$ cat src/rtl/fp32_pkg.sv
// rtl/fp32_pkg.sv - shared IEEE-754 single-precision field widths, constants and operand class
package fp32_pkg;

   localparam int EXP_W   = 8;
   localparam int FRAC_W  = 23;
   localparam int MANT_W  = FRAC_W + 1;
   localparam int BIAS    = 127;
   localparam int EXP_MAX = 255;

   localparam logic [31:0] QNAN_BITS = 32'h7FC0_0000;
   localparam logic [31:0] INF_BITS  = 32'h7F80_0000;

   typedef enum logic [1:0] {
      ZERO   = 2'd0,
      NORMAL = 2'd1,
      INF    = 2'd2,
      NAN    = 2'd3
   } fp_class_e;

endpackage

$ cat src/rtl/fp32_unpack.sv
// rtl/fp32_unpack.sv - combinational field split and classification of one fp32 operand
module fp32_unpack
   import fp32_pkg::*;
(
   input  logic [31:0]       op,
   output logic              sign,
   output logic [EXP_W-1:0]  exp,
   output logic [MANT_W-1:0] mant,
   output fp_class_e         cls
);

   localparam logic [EXP_W-1:0] EXP_ALL1 = EXP_W'(EXP_MAX);

   logic [FRAC_W-1:0] frac;

   always_comb begin
      sign = op[31];
      exp  = op[30:23];
      frac = op[22:0];
      mant = '0;
      cls  = NORMAL;
      if (exp == EXP_ALL1) begin
         cls = (frac != '0) ? NAN : INF;
      end else if (exp == '0) begin
         // subnormals are flushed: treated exactly like a signed zero
         cls = ZERO;
      end else begin
         mant = {1'b1, frac};
      end
   end

endmodule

$ cat src/rtl/fp_multiplier_32bit.sv
// rtl/fp_multiplier_32bit.sv - 3-stage pipelined fp32 multiplier; FP_MUL_RNE_EN selects round-nearest-even
module fp_multiplier_32bit
   import fp32_pkg::*;
#(
   parameter logic [31:0] QNAN_VAL = QNAN_BITS
) (
   input  logic        clk,
   input  logic        rst,
   input  logic [31:0] i_a,
   input  logic [31:0] i_b,
   input  logic        i_vld,
   output logic [31:0] o_res,
   output logic        o_res_vld,
   output logic        overflow,
   output logic        underflow
);

   localparam logic signed [9:0] EXP_TOP = 10'(EXP_MAX);

   logic        in_vld;
   logic [31:0] in_a, in_b;

   always_ff @(posedge clk or posedge rst) begin
      if (rst) begin
         in_vld <= 1'b0;
         in_a   <= '0;
         in_b   <= '0;
      end else begin
         in_vld <= i_vld;
         if (i_vld) begin
            in_a <= i_a;
            in_b <= i_b;
         end
      end
   end

   logic              sa, sb;
   logic [EXP_W-1:0]  ea, eb;
   logic [MANT_W-1:0] ma, mb;
   fp_class_e         ca, cb;

   fp32_unpack u_unpack_a (.op(in_a), .sign(sa), .exp(ea), .mant(ma), .cls(ca));
   fp32_unpack u_unpack_b (.op(in_b), .sign(sb), .exp(eb), .mant(mb), .cls(cb));

   fp_class_e         s1_cls_n;
   logic signed [9:0] s1_exp_n;
   logic [47:0]       s1_prod_n;

   always_comb begin
      s1_cls_n = NORMAL;
      if (ca == NAN || cb == NAN) s1_cls_n = NAN;
      else if ((ca == INF && cb == ZERO) || (ca == ZERO && cb == INF)) s1_cls_n = NAN;
      else if (ca == INF || cb == INF) s1_cls_n = INF;
      else if (ca == ZERO || cb == ZERO) s1_cls_n = ZERO;
   end

   assign s1_exp_n  = 10'({2'b00, ea}) + 10'({2'b00, eb}) - 10'(BIAS);
   assign s1_prod_n = 48'(ma) * 48'(mb);

   logic              s1_vld, s1_sign;
   fp_class_e         s1_cls;
   logic signed [9:0] s1_exp;
   logic [47:0]       s1_prod;

   always_ff @(posedge clk or posedge rst) begin
      if (rst) begin
         s1_vld  <= 1'b0;
         s1_sign <= 1'b0;
         s1_cls  <= ZERO;
         s1_exp  <= '0;
         s1_prod <= '0;
      end else begin
         s1_vld <= in_vld;
         if (in_vld) begin
            s1_sign <= sa ^ sb;
            s1_cls  <= s1_cls_n;
            s1_exp  <= s1_exp_n;
            s1_prod <= s1_prod_n;
         end
      end
   end

   // product of two 1.x mantissas lies in [1,4): at most one right shift
   logic [MANT_W-1:0] s2_mant_n;
   logic              s2_g_n, s2_r_n, s2_s_n;
   logic signed [9:0] s2_exp_n;

   always_comb begin
      if (s1_prod[47]) begin
         s2_mant_n = s1_prod[47:24];
         s2_g_n    = s1_prod[23];
         s2_r_n    = s1_prod[22];
         s2_s_n    = |s1_prod[21:0];
         s2_exp_n  = s1_exp + 10'sd1;
      end else begin
         s2_mant_n = s1_prod[46:23];
         s2_g_n    = s1_prod[22];
         s2_r_n    = s1_prod[21];
         s2_s_n    = |s1_prod[20:0];
         s2_exp_n  = s1_exp;
      end
   end

   logic              s2_vld, s2_sign, s2_g, s2_r, s2_s;
   fp_class_e         s2_cls;
   logic signed [9:0] s2_exp;
   logic [MANT_W-1:0] s2_mant;

   always_ff @(posedge clk or posedge rst) begin
      if (rst) begin
         s2_vld  <= 1'b0;
         s2_sign <= 1'b0;
         s2_cls  <= ZERO;
         s2_exp  <= '0;
         s2_mant <= '0;
         s2_g    <= 1'b0;
         s2_r    <= 1'b0;
         s2_s    <= 1'b0;
      end else begin
         s2_vld <= s1_vld;
         if (s1_vld) begin
            s2_sign <= s1_sign;
            s2_cls  <= s1_cls;
            s2_exp  <= s2_exp_n;
            s2_mant <= s2_mant_n;
            s2_g    <= s2_g_n;
            s2_r    <= s2_r_n;
            s2_s    <= s2_s_n;
         end
      end
   end

   logic rnd_inc;
`ifdef FP_MUL_RNE_EN
   assign rnd_inc = s2_g & (s2_r | s2_s | s2_mant[0]);
`else
   logic unused_grs;
   assign rnd_inc    = 1'b0;
   assign unused_grs = s2_g ^ s2_r ^ s2_s;
`endif

   logic [MANT_W:0]   mant_rnd;
   logic signed [9:0] exp_rnd;
   logic [FRAC_W-1:0] frac_rnd;

   assign mant_rnd = {1'b0, s2_mant} + {{MANT_W{1'b0}}, rnd_inc};
   assign exp_rnd  = s2_exp + (mant_rnd[MANT_W] ? 10'sd1 : 10'sd0);
   assign frac_rnd = mant_rnd[MANT_W] ? mant_rnd[MANT_W-1:1] : mant_rnd[FRAC_W-1:0];

   logic [31:0] res_n;
   logic        ovf_n, unf_n;

   always_comb begin
      res_n = '0;
      ovf_n = 1'b0;
      unf_n = 1'b0;
      case (s2_cls)
         NAN:  res_n = QNAN_VAL;
         INF:  res_n = {s2_sign, INF_BITS[30:0]};
         ZERO: res_n = {s2_sign, 31'd0};
         default: begin
            if (exp_rnd >= EXP_TOP) begin
               res_n = {s2_sign, INF_BITS[30:0]};
               ovf_n = 1'b1;
            end else if (exp_rnd <= 10'sd0) begin
               res_n = {s2_sign, 31'd0};
               unf_n = 1'b1;
            end else begin
               res_n = {s2_sign, exp_rnd[7:0], frac_rnd};
            end
         end
      endcase
   end

   always_ff @(posedge clk or posedge rst) begin
      if (rst) begin
         o_res_vld <= 1'b0;
         o_res     <= '0;
         overflow  <= 1'b0;
         underflow <= 1'b0;
      end else begin
         o_res_vld <= s2_vld;
         if (s2_vld) begin
            o_res     <= res_n;
            overflow  <= ovf_n;
            underflow <= unf_n;
         end
      end
   end

endmodule
$ cat config.mk
export PLATFORM = ihp-sg13g2
export DESIGN_NAME = fp_multiplier_32bit
export DESIGN_NICKNAME = d
export VERILOG_FILES = /design/src/rtl/fp32_pkg.sv /design/src/rtl/fp32_unpack.sv /design/src/rtl/fp_multiplier_32bit.sv
export SDC_FILE = /design/constraint.sdc
export NUM_CORES = 2
export LEC_CHECK = 0
export BUFFER_PORTS_ARGS = -buffer_cell sg13g2_buf_2
export CORE_ASPECT_RATIO = 1.75
export CORE_UTILIZATION = 45
export CTS_CLUSTER_DIAMETER = 30
export DETAILED_ROUTE_END_ITERATION = 10
export PLACE_DENSITY_LB_ADDON = 0.2
export SLEW_MARGIN = 20
export SYNTH_ARGS = -nofsm -noshare
export SYNTH_HDL_FRONTEND = slang
export SYNTH_SLANG_ARGS = --single-unit
$ cat constraint.sdc
create_clock -name clk -period 4.1 [get_ports clk]
set_input_delay 0.205 -clock clk [delete_from_list [all_inputs] [get_ports clk]]
set_output_delay 0.205 -clock clk [all_outputs]
set_load 0.02 [all_outputs]
Word level (Yosys, flattened, before mapping)
Index checks and enable logic that the tools add are counted.
{"block": "word_totals", "rom_bits": 0, "elab_cells": 70, "reg_bits": 199, "memories": 0, "mem_bits_rw": 0, "input_bits": 67, "out_inout_bits": 35, "latch_bits": 0}
{"block": "op_classes", "shift": 0, "bitwise": 1, "muxes": 24, "n_addsub": 3, "div_mod_pow": 0, "reduce_logical": 14, "n_lt_le_gt_ge": 2, "n_eq_ne": 8, "multipliers": 1}
{"operator": "$mux W24", "count": 4}
{"operator": "$pmux W32 S3", "count": 1}
{"operator": "$mux W31", "count": 2}
{"operator": "$mul A24 B24 Y48", "count": 1}
{"operator": "$reduce_bool A23 Y1", "count": 2}
{"operator": "$mux W23", "count": 1}
{"operator": "$eq A8 B8 Y1 const B", "count": 2}
{"operator": "$logic_not A8 Y1", "count": 2}
{"operator": "$eq A2 B2 Y1 const B", "count": 6}
{"operator": "$add A10 B2 Y10 const B", "count": 1}
{"operator": "$ge A10 B9 Y1 const B", "count": 1}
{"operator": "$le A10 B1 Y1 const B", "count": 1}
{"operator": "$mux W1", "count": 10}
{"operator": "$mux W10", "count": 1}
{"operator": "$mux W2", "count": 5}
{"operator": "$sub A9 B7 Y10 const B", "count": 1}
{"operator": "$add A8 B8 Y9", "count": 1}
{"operator": "$logic_not A2 Y1", "count": 3}
{"operator": "$logic_or A1 B1 Y1", "count": 4}
{"operator": "$reduce_or A3 Y1", "count": 1}
{"operator": "$logic_and A1 B1 Y1", "count": 2}
{"operator": "$xor A1 B1 Y1", "count": 1}

Longest topological paths before layout
{"block": "depth", "depth_word": 9, "ltp_mapped": 40, "mapped_depth_nobuf": 28}

By module
Synthesis repeated with hierarchy kept, for this count alone.
{"block": "hier_totals", "cells_unflattened": 5411, "area_unflattened_um2": 63250.7}
{"module": "fp_multiplier_32bit", "instances": 1, "cells_per_inst": 5313, "area_per_inst_um2": 62213.0, "seq_area_each_um2": 8622.0}
{"module": "fp32_unpack", "instances": 2, "cells_per_inst": 49, "area_per_inst_um2": 518.8, "seq_area_each_um2": 0.0}

Worst setup path before layout
OpenSTA, ideal clock, no wires.
{"block": "synth_timing", "path_type": "reg-to-reg", "from": "register in_b[10]", "to": "register s1_prod[46]", "path_buffers": 6, "setup_ns": 0.122, "t_arrival_ns": 4.091, "required_ns": 3.978, "setup_slack_ns": -0.112, "path_stages_with_launch": 35, "period_less_slack_ns": 4.212, "cell_sequence": "dfrbpq_1 > buf_16 > buf_16 > nand2_2 > xor2_1 > xor2_1 > a21oi_1 > a221oi_1 > xnor2_1 > mux2_1 > nand2b_1 > mux2_1 > xnor2_1 > xor2_1 > o21ai_1 > a221oi_1 > xnor2_1 > nand4_1 > o21ai_1 > and4_1 > or2_2 > buf_8 > a22oi_1 > o21ai_1 > a22oi_1 > buf_2 > o21ai_1 > buf_2 > a21o_1 > buf_2 > nand2_1 > a21oi_1 > o21ai_1 > xor2_1 > mux2_1"}
{"block": "synth_between", "elab_chain_cells": 3}
{"item": "from (decl)", "line_no": "fp_multiplier_32bit.sv:21", "text": "logic [31:0] in_a, in_b;"}
{"item": "from (signal assigned)", "line_no": "fp_multiplier_32bit.sv:32", "text": "in_b <= i_b;"}
{"item": "$mux W24", "line_no": "fp32_unpack.sv:24", "text": "end else if (exp == '0) begin"}
{"item": "$mux W24", "line_no": "fp32_unpack.sv:22", "text": "if (exp == EXP_ALL1) begin"}
{"item": "$mul A24 B24 Y48", "line_no": "fp_multiplier_32bit.sv:58", "text": "assign s1_prod_n = 48'(ma) * 48'(mb);"}
{"item": "to (signal assigned)", "line_no": "fp_multiplier_32bit.sv:78", "text": "s1_prod <= s1_prod_n;"}
{"item": "to (decl)", "line_no": "fp_multiplier_32bit.sv:63", "text": "logic [47:0] s1_prod;"}
Every way passes these cells.
A chain may end at the register's enable or synchronous reset.

Worst setup path after layout
{"block": "layout_timing", "from": "register in_a[5]", "to": "register s1_prod[46]"}
{"block": "layout_between", "elab_chain_cells": 3}
{"item": "from (decl)", "line_no": "fp_multiplier_32bit.sv:21"}
{"item": "from (signal assigned)", "line_no": "fp_multiplier_32bit.sv:31", "text": "in_a <= i_a;"}
{"item": "$mux W24", "line_no": "fp32_unpack.sv:24"}
{"item": "$mux W24", "line_no": "fp32_unpack.sv:22"}
{"item": "$mul A24 B24 Y48", "line_no": "fp_multiplier_32bit.sv:58"}
Every way passes these cells.

==> results.cfg <==
[yosys]
syn_nets = 5629
yosysSeqAreaShare_pct = 13.44
netlist_area_sq_um = 64160
syn-mean-instance-area_sq_um = 11.54
ys.flop_type = dfrbpq_1
synth-warning-count = 1
ys_seq_elements = 176
netlist_instances = 5562
synth.distinct_cells = 35

[job]
max_cap_viol_count = 0

[setup_path]
crit_fanout = 4
crit_path_end_kind = flip-flop
r2r-start = in_a[5]$_DFFE_PP0P_
crit_top_cell = o21ai_1
reg2regPathDepth = 37
worstSetupStartpointType = flip-flop
slowest_stage = dfrbpq_1
reg2reg_to = s1_prod[46]$_DFFE_PP0P_
critical_path_required_ns = 4.28
r2r_slack_ns = -0.72
worstSetupPathType = reg -> reg
arrival_ns = 5.00
slowest_delay_ns = 0.21

[route]
wl_mm = 177.3
wl_per_cell_microns = 24.01
drt_iter0_markers = 3381
antenna_left = 0
vias_per_cell = 5.955
wl_metal3_mm = 57.53
drc = 0
dr_total_vias = 43957
metal4_length_mm = 20.51
dr.pass1.iters = 5
drt-metal2-wl_mm = 99.18

[global_routing]
grt_util_all_layers_pct = 13.23
grt-ovfl-total = 0
grt_max_degree = 17
grt_pass1_wl_mm = 268.8
antenna_found_initial = 1
grt_pass1_vias = 39345

[die]
rows = 131
core_area_sq_um = 141200
dieHeight_microns = 534.5
die_w_microns = 320.4
dieArea_sq_um = 171300
taps = 0
io_pins = 102
start_util_pct = 45.45

[clocking]
cts-htree-levels = 5
cts_tree = done
cts_sinks = 176
cts.path.max_buffers = 3
clock_latency_ns = 0.31
cts_buffers = 49
cts_root_buf = buf_16
clk_pin_slew_ns = 0.03

[timing]
finalWorstPathRequiredPeriod_ns = 4.821
hold_viol = 0
skew_ns = 0.02938
maxSlewHeadroom_pct = 77.80
fmaxAchievable_ghz = 0.2074
rsz0062_at_grt = yes
finalSetupTns_ns = -12.29
setup_violations = 23
maxSlewViolCount = 0
tightest_slew_ns = 0.5565
worst_slack_ns = -0.7205
drv_fanout = 1
finalCritPeriodShare_pct = 117.6

[run_status]
status = finished with violations
violations = max-fanout violations, negative setup slack

[placed_design]
place_worst_setup_slack_ns = -0.7971
port_buffers = 101
routabilityCongestion = 0.5016
hpwlAfterDp_mm = 149.8

[hold_path]
min_path_cells = 3
hp-start = i_b[22]
hold_class = in -> reg
min_to = in_b[22]$_DFFE_PP0P_

[layout]
antenna_cells = 0
layout.nets = 7435
area_growth_pct = 25.09
drive_above_1_share_pct = 7.572
-- cells in the mapped netlist (all sizes together) (44+ instances only) --
library cell	number	area (sq um)
dfrbpq	176	8622
o21ai	526	4772
a21o	131	1664
mux2	130	2359
nor3	87	803.8
nand3	149	1352
a22oi	179	1942
nor2b	86	783.8
inv	132	718.5
nand2b	93	843.7
xor2	263	3817
buf	602	6289
nand2	871	6347
nand4	135	1470
nor2	396	2874
xnor2	709	10290
a21oi	386	3502
a221oi	57	827.4
and3	44	558.8
and2	152	1379
or2	110	999.7
-- how the worst max path moves through the flow --
| stage | start | endpoint | slack, ns | cells after the start |
|---|---|---|---|---|
| floorplan | in_b[10]$_DFFE_PP0P_ | s1_prod[46]$_DFFE_PP0P_ | -0.08 | 34 |
| global placement | in_a[5]$_DFFE_PP0P_ | s1_prod[46]$_DFFE_PP0P_ | -0.71 | 34 |
| detailed placement | in_a[5]$_DFFE_PP0P_ | s1_prod[46]$_DFFE_PP0P_ | -0.80 | 33 |
| CTS | in_b[5]$_DFFE_PP0P_ | s1_prod[37]$_DFFE_PP0P_ | -0.60 | 35 |
| global route | in_b[5]$_DFFE_PP0P_ | s1_prod[46]$_DFFE_PP0P_ | -1.08 | 37 |
| finish | in_a[5]$_DFFE_PP0P_ | s1_prod[46]$_DFFE_PP0P_ | -0.72 | 37 |
-- layout make-up --
cell class,instances,area (sq um)
clock buffer,49,2223
clock inverter,16,87.09
fill,8568,60930
inverter,132,718.5
multi-input combinational,4652,48640
sequential,176,8626
timing repair buffer,2357,19970
-- metrics by stage --
stage	util [%]	hold slack, ns	cell area (sq um)	instances
4_1_cts	56.76	0.009894	80130	7373
6_report	56.85	0.08246	80260	7382
2_1_floorplan	-	0.1911	64170	5562
3_3_place_gp	54.71	0.2603	77250	7266
3_5_place_dp	54.71	0.2629	77250	7266
5_1_grt	56.85	0.006764	80260	7382
-- state kept, by name, indices dropped and copies added, names as in the netlist, 2 cells and up --
name	count
in_a	32
in_b	32
o_res	32
s1_cls	2
s1_exp	10
s1_prod	25
s2_cls	2
s2_exp	10
s2_mant	23
-- cells in the final DEF, fill, tap and decap left out, types with 149 or more instances in the layout --
master / count
a21oi_1: 376
a22oi_1: 179
and2_1: 152
buf_1: 1871
buf_2: 327
dfrbpq_1: 174
nand2_1: 859
nand3_1: 149
nor2_1: 393
o21ai_1: 526
xnor2_1: 709
xor2_1: 263
-- per-layer routing --
layer	share of wire [%]	global-route usage, %
Metal2	56	38.12
Metal4	12	1.858
Metal3	32	15.31
Metal5	0.016	0
-- cells by family (layout without fill, tap and decap cells) --
kind of cell | Yosys count | count (layout) | synth area share (%)
flops | 176 | 176 | 13.44
compound gates | 1279 | 1279 | 19.81
xor+xnor | 972 | 972 | 21.99
mux | 130 | 130 | 3.677
buf+inv | 734 | 2554 | 10.92
simple gates | 2271 | 2271 | 30.16
-- critical path: cells and delay by family, from the launching register on --
kind | cells | cell delay [ns]
buffers and inverters | 9 | 1.01
and+or+nand+nor | 6 | 0.75
AOI/OAI and AO/OA | 16 | 1.88
DFF | 1 | 0.21
xor gates and xnor gates | 5 | 0.77
muxes | 1 | 0.10
-- what timing repair did --
item	CTS	global route
pin swaps	60	38
endpoints found under the setup margin	23	25
hold buffers	14	1
hold endpoints to repair	12	1
gates resized for setup	35	16
setup buffers	35	13
Power is not shown: default switching activity piles up to over one toggle a cycle in this logic, so the estimate is an artifact.
